**config.mk**
```make
export PLATFORM = ihp-sg13g2
export DESIGN_NAME = icache_miss_handler
export DESIGN_NICKNAME = d
export VERILOG_FILES = /design/src/rtl/icache_miss_handler.sv
export SDC_FILE = /design/constraint.sdc
export NUM_CORES = 1
export LEC_CHECK = 0
export BUFFER_PORTS_ARGS = -buffer_cell sg13g2_buf_4
export CAP_MARGIN = 20
export CORE_MARGIN = 20
export CORE_UTILIZATION = 49
export DETAILED_ROUTE_END_ITERATION = 10
export PLACE_DENSITY = 0.8
export SYNTH_ARGS = -nofsm -noshare
export SYNTH_HDL_FRONTEND = slang
export SYNTH_SLANG_ARGS = --single-unit
```
**constraint.sdc**
```tcl
create_clock -name clk -period 1.2 [get_ports clk]
set_input_delay 0.06 -clock clk [delete_from_list [all_inputs] [get_ports clk]]
set_output_delay 0.06 -clock clk [all_outputs]
set_load 0.02 [all_outputs]
```
**src/rtl/icache_miss_handler.sv**
```systemverilog
// Instruction-cache miss handler: issues one block read per miss, assembles two
// 32-bit beats into a 64-bit line, and drains fills killed by a backend redirect.
module icache_miss_handler (
   input  logic        clk,
   input  logic        rst,
   input  logic        icache_miss,
   input  logic [31:0] miss_PC,
   input  logic        recovery_PC_valid,
   output logic        mem_req_valid,
   input  logic        mem_req_ready,
   output logic [31:0] mem_req_addr,
   input  logic        mem_resp_valid,
   input  logic [31:0] mem_resp_data,
   output logic [63:0] dram_response,
   output logic        dram_response_valid,
   output logic [31:0] fill_PC,
   output logic        busy
);

   localparam logic [2:0] S_IDLE   = 3'd0;
   localparam logic [2:0] S_REQ    = 3'd1;
   localparam logic [2:0] S_BEAT0  = 3'd2;
   localparam logic [2:0] S_BEAT1  = 3'd3;
   localparam logic [2:0] S_FILL   = 3'd4;
   localparam logic [2:0] S_DRAIN0 = 3'd5;
   localparam logic [2:0] S_DRAIN1 = 3'd6;

   logic [2:0]  state_q, state_d;
   logic [31:0] addr_q, addr_d;
   logic [31:0] low_q, low_d;
   logic [63:0] resp_q, resp_d;
   logic [31:0] fill_pc_q, fill_pc_d;
   logic        req_valid_q, req_valid_d;
   logic        resp_valid_q, resp_valid_d;
   logic        busy_q, busy_d;

   // Next-state and datapath logic; outputs are decoded from the next state so they come straight from flops.
   always_comb begin
      state_d   = state_q;
      addr_d    = addr_q;
      low_d     = low_q;
      resp_d    = resp_q;
      fill_pc_d = fill_pc_q;
      case (state_q)
         S_IDLE: begin
            if (icache_miss && !recovery_PC_valid) begin
               state_d = S_REQ;
               addr_d  = {miss_PC[31:3], 3'b000};
            end else begin
               state_d = S_IDLE;
            end
         end
         S_REQ: begin
            // A handshake in the redirect cycle still owes DRAM two beats.
            if (mem_req_ready) begin
               state_d = recovery_PC_valid ? S_DRAIN0 : S_BEAT0;
            end else if (recovery_PC_valid) begin
               state_d = S_IDLE;
            end else begin
               state_d = S_REQ;
            end
         end
         S_BEAT0: begin
            if (mem_resp_valid) begin
               low_d   = mem_resp_data;
               state_d = recovery_PC_valid ? S_DRAIN1 : S_BEAT1;
            end else if (recovery_PC_valid) begin
               state_d = S_DRAIN0;
            end else begin
               state_d = S_BEAT0;
            end
         end
         S_BEAT1: begin
            if (mem_resp_valid) begin
               if (recovery_PC_valid) begin
                  state_d = S_IDLE;
               end else begin
                  state_d   = S_FILL;
                  resp_d    = {mem_resp_data, low_q};
                  fill_pc_d = addr_q;
               end
            end else if (recovery_PC_valid) begin
               state_d = S_DRAIN1;
            end else begin
               state_d = S_BEAT1;
            end
         end
         S_FILL: begin
            state_d = S_IDLE;
         end
         S_DRAIN0: begin
            if (mem_resp_valid) begin
               state_d = S_DRAIN1;
            end else begin
               state_d = S_DRAIN0;
            end
         end
         S_DRAIN1: begin
            if (mem_resp_valid) begin
               state_d = S_IDLE;
            end else begin
               state_d = S_DRAIN1;
            end
         end
         default: begin
            state_d = S_IDLE;
         end
      endcase
      req_valid_d  = (state_d == S_REQ);
      resp_valid_d = (state_d == S_FILL);
      busy_d       = (state_d != S_IDLE);
   end

   // State and output registers with synchronous reset.
   always_ff @(posedge clk) begin
      if (rst) begin
         state_q      <= S_IDLE;
         addr_q       <= 32'd0;
         low_q        <= 32'd0;
         resp_q       <= 64'd0;
         fill_pc_q    <= 32'd0;
         req_valid_q  <= 1'b0;
         resp_valid_q <= 1'b0;
         busy_q       <= 1'b0;
      end else begin
         state_q      <= state_d;
         addr_q       <= addr_d;
         low_q        <= low_d;
         resp_q       <= resp_d;
         fill_pc_q    <= fill_pc_d;
         req_valid_q  <= req_valid_d;
         resp_valid_q <= resp_valid_d;
         busy_q       <= busy_d;
      end
   end

   assign mem_req_valid       = req_valid_q;
   assign mem_req_addr        = addr_q;
   assign dram_response       = resp_q;
   assign dram_response_valid = resp_valid_q;
   assign fill_PC             = fill_pc_q;
   assign busy                = busy_q;

endmodule

```
==> results.py, run 1 <==
metrics = {
    "global_route": {
        "grt_pass1_vias": 6959,
        "grt_first_pass_wirelength_mm": 48.2,
        "antenna_found_initial": 0,
        "grt-ovfl-total": 0,
        "grt_max_degree": 17,
        "grt.total_usage_pct": 9.49,
    },
    "synth": {
        "synth-warning-count": 1,
        "netlist.area_leader.share_pct": 54.9,
        "yosysSeqAreaShare_pct": 54.9,
        "synth-simple-area-share_pct": 20.1,
        "synth-seq-cells": 160,
        "synth_area_leaders": "dfrbpq_1 (55%), nor2b_1 (12%), mux2_1 (11%)",
        "synth_comb_area_leader": "simple AND/OR/NAND/NOR gates",
        "synth_mux_area_share_pct": 11.9,
        "synth_cell_type_count": 30,
        "synth_area_sq_um": 14300,
        "synth-compound-area-share_pct": 5.19,
        "synth_largest_area_cell": "dfrbpq_1",
        "synth_flop_cell": "dfrbpq_1",
        "syn_inst": 744,
        "yosys.area_share.xor_xnor_pct": 0.102,
        "syn_avg_cell_area_sq_um": 19.2,
    },
    "sta": {
        "holdWs_ps": 23.8,
        "grt_setup_unrepaired": "true",
        "fin_crit_ps": 1520,
        "setup_ws_ps": -324,
        "max_slew_margin_pct": 89.8,
        "setup_viol": 122,
        "finalHoldViolCount": 0,
        "clock_skew_ps": 3.41,
        "min_period_over_period_pct": 127,
        "drv_fanout": 1,
        "worst_pin_slew_ps": 255,
        "drv_slew": 0,
        "tns_ps": -27700,
        "fmax_ghz": 0.656,
    },
    "layout": {
        "layout.nets": 1357,
        "final.fill_count": 1122,
        "fin_util_pct": 75.9,
        "drive_gt1_share_pct": 24.4,
        "area_delta_synth_final_pct": 50.6,
        "final-instance-count-excl-fill": 1285,
        "n_antenna_cell": 0,
    },
    "routing": {
        "finalWirelength_mm": 31.7,
        "top_layer": "Metal4",
        "wl_per_cell_um": 24.7,
        "wl_metal3_mm": 12.6,
        "drc": 0,
        "route.metal4.wl_um": 891,
        "drt_iter0_drc": 340,
        "drt_first_pass_iters": 4,
        "antenna_left": 0,
        "vias": 6474,
        "metal2_length_mm": 18.2,
        "vias_per_cell": 5.04,
    },
    "critical_path": {
        "critPathArrivalTime_ps": 1770,
        "worstPathRequired_ps": 1450,
        "crit_path_top_delay_cell": "a221oi_1",
        "cp-end-kind": "flop",
        "worstPathCellList": "buf_1 -> nor2b_2 -> buf_1 -> nand3_1 -> a221oi_1 -> buf_4 -> buf_16 -> buf_16 -> mux2_1",
        "cpLargestDelayFamily": "buffers and inverters",
        "critPathBufInv": 5,
        "slowest_delay_ps": 270,
        "worstSetupPathType": "flop to flop",
        "worst-path-max-fanout": 8,
        "start_kind": "flop",
    },
    "cts": {
        "ctsLongestPathBuffers": 3,
        "clk_pin_slew_ps": 30,
        "cts_buffers": 49,
        "clock-sinks": 160,
        "clk_latency_ps": 370,
        "cts_max_level": 5,
        "cts_root_buf": "buf_8",
        "cts_tree": "built",
    },
    "placement": {
        "dp_cells": 1155,
        "gp_congestion": 0.521,
        "detailed_place_hpwl_mm": 22.9,
        "port_buffers": 191,
    },
    "die": {
        "io_pins": 201,
        "die_area_sq_um": 44400,
        "fp.dieW_um": 211,
        "die_h_um": 211,
        "start_util_pct": 50.4,
        "core_sq_um": 28300,
        "rows": 44,
        "n_tap_cell": 0,
    },
    "power_and_ir_drop": {
        "p_leak_uw": 0.639,
        "irDropWorstVdd_uv": 11800,
        "p_total_uw": 14100,
        "powerDensity_nw_per_um2": 653,
    },
    "min_path": {
        "holdCritPathClass": "input pin to flop",
    },
    "run_status": {
        "status": "complete, but fails checks",
        "violations": "fanout limit, setup timing",
    },
    "run": {
        "drv_cap": 0,
    },
}
==> tightest hold or removal path, delay by kind of cell <==
family                 cells  cell delay [ps]
buffers and inverters      2              250
AO/OA/AOI/OAI              1               40
==> state kept, by name, summed over array words and instances (netlist names) <==
signal	cells
busy	1
dram_response	64
dram_response_valid	1
fill_PC	29
low_q	32
mem_req_addr	29
mem_req_valid	1
state_q	3
==> layout make-up <==
class / instances / area (sq um) / share of cell area (%)
Tie cell: 166 / 1200 / 5.60
Clock buffer: 49 / 1500 / 6.99
Inverter: 4 / 23.6 / 0.110
Sequential cell: 160 / 7840 / 36.4
Multi-Input combinational cell: 513 / 5350 / 24.9
Timing Repair Buffer: 393 / 5590 / 26.0
==> metrics by stage <==
| step | worst slack, ps | area [sq um] |
|---|---|---|
| 2_1_floorplan | -55.6 | 15500 |
| 3_3_place_gp | -191 | 18500 |
| 3_5_place_dp | -268 | 18500 |
| 4_1_cts | -208 | 21200 |
| 5_1_grt | -383 | 21500 |
| 6_report | -324 | 21500 |
==> path summary, 6_finish.rpt <==
kind	startpoint	endpoint	slack, ps	cells past startpoint
min	rst	mem_req_addr[14]$_SDFFE_PP0P_	20	3
max	state_q[1]$_SDFF_PP0_	dram_response[44]$_SDFFE_PP0P_	-320	9
min reg2reg	low_q[7]$_SDFFE_PP0P_	low_q[7]$_SDFFE_PP0P_	290	2
max reg2reg	state_q[1]$_SDFF_PP0_	dram_response[44]$_SDFFE_PP0P_	-320	9
==> logic make-up (layout without fill, tap and decap cells) <==
family          count (synthesis)  after routing
mux                            93             93
xor+xnor                        1              1
compound gates                 80             80
flops                         160            160
other cells                     2            166
buf+inv                        69            446
simple gates                  339            339
==> power breakdown <==
part,switching [uW],internal [uW],total [uW]
Clock,1730,3950,5680
Sequential,39.1,7340,7380
Combinational,439,555,995
Total,2210,11800,14100
==> timing repair <==
action / in CTS / in global routing
pin swaps: 3 / 7
hold endpoints to repair: 93 / 0
setup buffers: 16 / 9
setup endpoints to repair: 150 / 154
hold buffers: 61 / 0
gates resized for setup: 19 / 36
==> cell usage after synthesis (all sizes together) (2+ instances only) <==
library cell	instances
buf	60
or3	2
nand2	125
nor3	5
a21oi	69
and2	2
nand2b	2
dfrbpq	160
a22oi	4
o21ai	5
mux2	93
dlygate4sd2	5
nand3	3
inv	4
nor2	5
nor2b	193
==> placed cells by master (no fill, tap or decap), drive strengths merged <==
master / count
a21o: 1
a21oi: 69
a221oi: 1
a22oi: 4
and2: 2
buf: 381
dfrbpq: 160
dlygate4sd3: 61
inv: 4
mux2: 93
nand2: 125
nand2b: 2
nand3: 3
nand3b: 1
nor2: 5
nor2b: 193
nor3: 5
nor4: 1
o21ai: 5
or3: 2
tiehi: 160
tielo: 6
xor2: 1
==> per-layer routing <==
metal / vias to the layer above / track usage [%]
Metal1: 3470 / -
Metal2: 2879 / 25.5
Metal3: 125 / 13.6
Metal4: 0 / 0.219
Metal5: - / 0
No activity file was read; power rests on OpenSTA's default activity.
==> run 2: changes to the inputs <==
==> config.mk (replaced) <==
export PLATFORM = ihp-sg13g2
export DESIGN_NAME = icache_miss_handler
export DESIGN_NICKNAME = d
export VERILOG_FILES = /design/src/rtl/icache_miss_handler.sv
export SDC_FILE = /design/constraint.sdc
export NUM_CORES = 1
export LEC_CHECK = 0
export BUFFER_PORTS_ARGS = -buffer_cell sg13g2_buf_2
export CAP_MARGIN = 20
export CORE_MARGIN = 20
export CORE_UTILIZATION = 40
export DETAILED_ROUTE_END_ITERATION = 10
export PLACE_DENSITY = 0.67
export SYNTH_ARGS = -nofsm -noshare
export SYNTH_HDL_FRONTEND = slang
export SYNTH_SLANG_ARGS = --single-unit
==> results.py, run 2 (same netlist as run 1, synthesis figures left out) <==
metrics = {
    "run_status": {
        "status": "complete, but fails checks",
        "violations": "fanout limit, setup timing",
    },
    "sta": {
        "fmax_ghz": 0.711,
        "grt_setup_unrepaired": "true",
        "setup_viol": 93,
        "clock_skew_ps": 15.7,
        "min_period_over_period_pct": 117,
        "drv_slew": 0,
        "fin_crit_ps": 1410,
        "tns_ps": -15480,
        "max_slew_margin_pct": 91.7,
        "worst_pin_slew_ps": 208,
        "finalHoldViolCount": 0,
        "drv_fanout": 1,
        "setup_ws_ps": -206,
    },
    "critical_path": {
        "cp-endpoint": "dram_response[38]$_SDFFE_PP0P_",
        "crit_path_start": "state_q[1]$_SDFF_PP0_",
        "worstSetupPathType": "flop to flop",
        "crit_top_cell": "buf_16",
        "critPathArrivalTime_ps": 1660,
        "start_kind": "flop",
        "worstPathCellList": "nor2b_2 -> a22oi_1 -> a21o_1 -> a221oi_1 -> buf_4 -> buf_16 -> buf_16 -> mux2_1",
        "worstPathRequired_ps": 1460,
        "cp-end-kind": "flop",
        "reg2reg_depth": 8,
        "timing.rr.start": "state_q[1]$_SDFF_PP0_",
        "r2r-end": "dram_response[38]$_SDFFE_PP0P_",
        "r2r_setup_slack_ps": -210,
        "crit_path_top_delay_cell": "dfrbpq_2",
        "slowest_delay_ps": 210,
        "worst-path-max-fanout": 8,
    },
    "cts": {
        "cts_buffers": 49,
        "cts_tree": "built",
        "clock-sinks": 160,
        "cts_root_buf": "buf_8",
        "ctsLongestPathBuffers": 3,
        "clk_latency_ps": 370,
        "cts_max_level": 5,
        "clk_pin_slew_ps": 20,
    },
    "global_route": {
        "use_metal2_pct": 19.5,
        "grt_pass1_vias": 6738,
        "grt_first_pass_wirelength_mm": 45.2,
        "top_usage_layer": "Metal2",
        "grt.total_usage_pct": 7.47,
        "grt_use_metal4_pct": 0,
        "metal3_usage_pct": 11.3,
        "grt-ovfl-total": 0,
        "antenna_found_initial": 0,
        "grt_max_degree": 17,
    },
    "layout": {
        "drive_gt1_share_pct": 24.4,
        "largest_reg_flops": 64,
        "layout.cells.most_common_list": "buf_2 (216), nor2b_1 (188), tiehi (160), dfrbpq_1 (157), nand2_1 (125)",
        "layout.nets": 1361,
        "final_common_cell": "buf_2",
        "area_delta_synth_final_pct": 42.9,
        "final-instance-count-excl-fill": 1289,
        "n_antenna_cell": 0,
        "final.fill_count": 1835,
    },
    "min_path": {
        "holdCritPathClass": "input pin to flop",
        "min_path_cells": 4,
    },
    "routing": {
        "antenna_left": 0,
        "wl_per_cell_um": 22.8,
        "drt_iter0_drc": 211,
        "vias": 6252,
        "vias_per_cell": 4.85,
        "finalWirelength_mm": 29.3,
        "drt_first_pass_iters": 6,
        "drc": 0,
    },
    "die": {
        "die_area_sq_um": 52400,
        "core_sq_um": 34900,
        "die_h_um": 229,
        "start_util_pct": 40.9,
        "fp.dieW_um": 229,
        "io_pins": 201,
        "n_tap_cell": 0,
        "rows": 49,
    },
    "placement": {
        "dp_cells": 1168,
        "detailed_place_hpwl_mm": 22.7,
        "port_buffers": 191,
        "gp_congestion": 0.506,
    },
    "power_and_ir_drop": {
        "powerDensity_nw_per_um2": 684,
        "p_leak_uw": 1.06,
        "irDropWorstVdd_uv": 10300,
    },
    "run": {
        "drv_cap": 0,
    },
}
run 2: cell type report:
cell class	count	area, sq um	share of cell area [%]
flip-flops and latches	160	7840	38.4
tie cells	166	1200	5.90
repair buffers	397	4510	22.1
multi-input cells	513	5330	26.1
clock buffers	49	1500	7.37
inverters	4	23.6	0.116
run 2: worst min-delay path by stage:
stage / startpoint / endpoint
3_5_place_dp: miss_PC[21] / mem_req_addr[21]$_SDFFE_PP0P_
3_3_place_gp: miss_PC[6] / mem_req_addr[6]$_SDFFE_PP0P_
2_1_floorplan: mem_resp_data[0] / low_q[0]$_SDFFE_PP0P_
4_1_cts: rst / mem_req_addr[22]$_SDFFE_PP0P_
5_1_grt: rst / mem_req_addr[27]$_SDFFE_PP0P_
6_report: rst / mem_req_addr[22]$_SDFFE_PP0P_
run 2: stage by stage:
step | worst slack (ps) | power, uW | area (sq um) | util (%) | hold WS, ps
final | -206 | 14000 | 20400 | 58.4 | 41.4
after global placement | -240 | 8130 | 17500 | 50.0 | 232
after global routing | -283 | 14400 | 20400 | 58.4 | 29.1
after detailed placement | -255 | 8140 | 17500 | 50.0 | 236
after floorplan | -55.6 | 7900 | 15500 | - | 166
after CTS | -188 | 14000 | 20100 | 57.6 | 4.43
run 2: worst max-delay path, delay by kind of cell (launching register included):
| family | cells | cell delay [ps] |
|---|---|---|
| AO/OA/AOI/OAI | 3 | 400 |
| multiplexers | 1 | 160 |
| flip-flops | 1 | 210 |
| AND/OR/NAND/NOR | 1 | 130 |
| buffers and inverters | 3 | 390 |
run 2: per-layer routing:
metal | share of wire (%) | wire length (um) | up-vias
Metal1 | - | - | 3469
Metal3 | 41 | 12200 | 72
Metal5 | 0 | 0 | -
Metal4 | 2.2 | 654 | 0
Metal2 | 56 | 16500 | 2711
run 2: repair_timing:
item,4_1_cts,5_1_grt
setup buffers,6,6
hold endpoints to repair,93,0
endpoints found under the setup margin,102,132
hold buffers,61,0
pin swaps,2,3
gates resized for setup,13,27
run 2: where the power goes:
group | internal (uW) | switching [uW]
Sequential | 7340 | 37.4
Clock | 3950 | 1760
Combinational | 465 | 409
==> run 3: changes to the inputs <==
==> constraint.sdc (replaced) <==
create_clock -name clk -period 1.2 [get_ports clk]
set_input_delay 0.18 -clock clk [delete_from_list [all_inputs] [get_ports clk]]
set_output_delay 0.18 -clock clk [all_outputs]
set_load 0.02 [all_outputs]
==> results.py, run 3 (same netlist as run 1, synthesis figures left out) <==
metrics = {
    "power_and_ir_drop": {
        "p_leak_uw": 1.07,
        "powerDensity_nw_per_um2": 682,
        "irDropWorstVdd_uv": 10100,
    },
    "routing": {
        "vias_per_cell": 4.89,
        "antenna_left": 0,
        "wl_per_cell_um": 23.2,
        "route.metal4.wl_um": 321,
        "top_layer": "Metal4",
        "drt_first_pass_iters": 4,
        "vias": 6227,
        "drc": 0,
        "drt_iter0_drc": 242,
        "metal2_length_mm": 17.1,
        "wl_metal3_mm": 12.1,
        "finalWirelength_mm": 29.6,
    },
    "run_status": {
        "violations": "fanout limit, setup timing",
        "status": "complete, but fails checks",
    },
    "layout": {
        "layout.cells.most_common_list": "buf_2 (214), nor2b_1 (188), tiehi (160), dfrbpq_1 (158), nand2_1 (125)",
        "drive_gt1_share_pct": 25.3,
        "largest_reg_flops": 64,
        "layout.nets": 1346,
        "register_area_sq_um": 7840,
        "postLayoutCellArea_sq_um": 20500,
        "final_common_cell": "buf_2",
        "area_delta_synth_final_pct": 43.4,
        "final.fill_count": 1821,
        "n_antenna_cell": 0,
        "multi_input_area_sq_um": 5340,
    },
    "min_path": {
        "holdCritPathClass": "input pin to flop",
    },
    "sta": {
        "setup_ws_ps": -142,
        "grt_setup_unrepaired": "true",
        "drv_slew": 0,
        "drv_fanout": 1,
        "setup_viol": 94,
        "max_slew_margin_pct": 92.6,
        "fmax_ghz": 0.745,
        "min_period_over_period_pct": 112,
        "clock_skew_ps": 6.16,
        "finalHoldViolCount": 0,
        "worst_pin_slew_ps": 185,
        "fin_crit_ps": 1340,
    },
    "global_route": {
        "grt_max_degree": 17,
        "grt.total_usage_pct": 7.47,
        "grt-ovfl-total": 0,
        "grt_first_pass_wirelength_mm": 45.0,
        "antenna_found_initial": 0,
        "grt_pass1_vias": 6647,
    },
    "placement": {
        "place_area_sq_um": 17600,
        "detailed_place_hpwl_mm": 22.5,
        "port_buffers": 191,
        "place_worst_setup_slack_ps": -230,
        "gp_congestion": 0.508,
    },
    "die": {
        "core_sq_um": 34900,
        "n_tap_cell": 0,
        "start_util_pct": 40.9,
        "io_pins": 201,
        "rows": 49,
        "die_area_sq_um": 52400,
        "die_h_um": 229,
        "fp.dieW_um": 229,
    },
    "cts": {
        "cts_max_level": 5,
        "cts_root_buf": "buf_8",
        "cts_tree": "built",
        "clk_pin_slew_ps": 20,
        "cts_buffers": 49,
        "clock-sinks": 160,
        "ctsLongestPathBuffers": 3,
        "clk_latency_ps": 370,
    },
    "critical_path": {
        "slowest_delay_ps": 200,
        "cpLargestDelayFamily": "buffers and inverters",
        "crit_path_top_delay_cell": "dfrbpq_2",
        "worstSetupPathType": "flop to flop",
        "r2r_setup_slack_ps": -140,
        "crit_top_cell": "buf_8",
        "worst-path-max-fanout": 8,
        "start_kind": "flop",
        "cp-end-kind": "flop",
        "worstPathRequired_ps": 1450,
        "critPathArrivalTime_ps": 1590,
        "critPathBufInv": 4,
        "worstPathCellList": "buf_1 -> nand3_1 -> a21o_1 -> a221oi_1 -> buf_8 -> buf_8 -> buf_8 -> mux2_1",
    },
    "run": {
        "drv_cap": 0,
    },
}
==> run 3: cell type report <==
type,instances,share of cell area [%]
flip-flops and latches,160,38.3
multi-input cells,513,26.1
repair buffers,382,22.3
clock buffers,49,7.34
tie cells,166,5.88
inverters,4,0.115
==> run 3: report_power, final <==
part	total [uW]	internal [uW]	switching [uW]
clock	5710	3950	1760
sequential	7380	7340	36.8
combinational	892	479	413
total	14000	11800	2210
==> run 3: metal layers <==
metal   vias up  GRT usage (%)
Metal1     3443              -
Metal2     2738           19.4
Metal3       46           11.3
Metal4        0              0
Metal5        -              0
==> run 3: per-stage QoR <==
step                total power [uW]  hold slack, ps  TNS [ps]  util, %  cells
CTS                            14000            2.92     -9760     57.9   1271
finish                         14000            17.8     -9950     58.6   1274
detailed placement              8170             284    -18170     50.4   1155
floorplan                       7900             276     -3520        -    908
global placement                8160             280    -15960     50.4   1154
global route                   14400            2.35    -14030     58.6   1274
==> run 3: repair_timing <==
item	4_1_cts	5_1_grt
endpoints found under the setup margin	125	146
setup buffers	8	3
hold buffers	59	0
pin swaps	2	3
hold endpoints to repair	59	0
gates resized for setup	8	23
==> run 3: worst paths after layout <==
| check | startpoint | endpoint | cells after the start |
|---|---|---|---|
| worst min register to register | low_q[8]$_SDFFE_PP0P_ | low_q[8]$_SDFFE_PP0P_ | 2 |
| worst min-delay path | miss_PC[15] | mem_req_addr[15]$_SDFFE_PP0P_ | 3 |
| worst max register to register | state_q[0]$_SDFF_PP0_ | dram_response[37]$_SDFFE_PP0P_ | 8 |
| worst max-delay path | state_q[0]$_SDFF_PP0_ | dram_response[37]$_SDFFE_PP0P_ | 8 |
==> run 3: worst min-delay path, stage by stage <==
cell	delay, ps
buf_2	60
nand2_1	40
a21oi_1	70
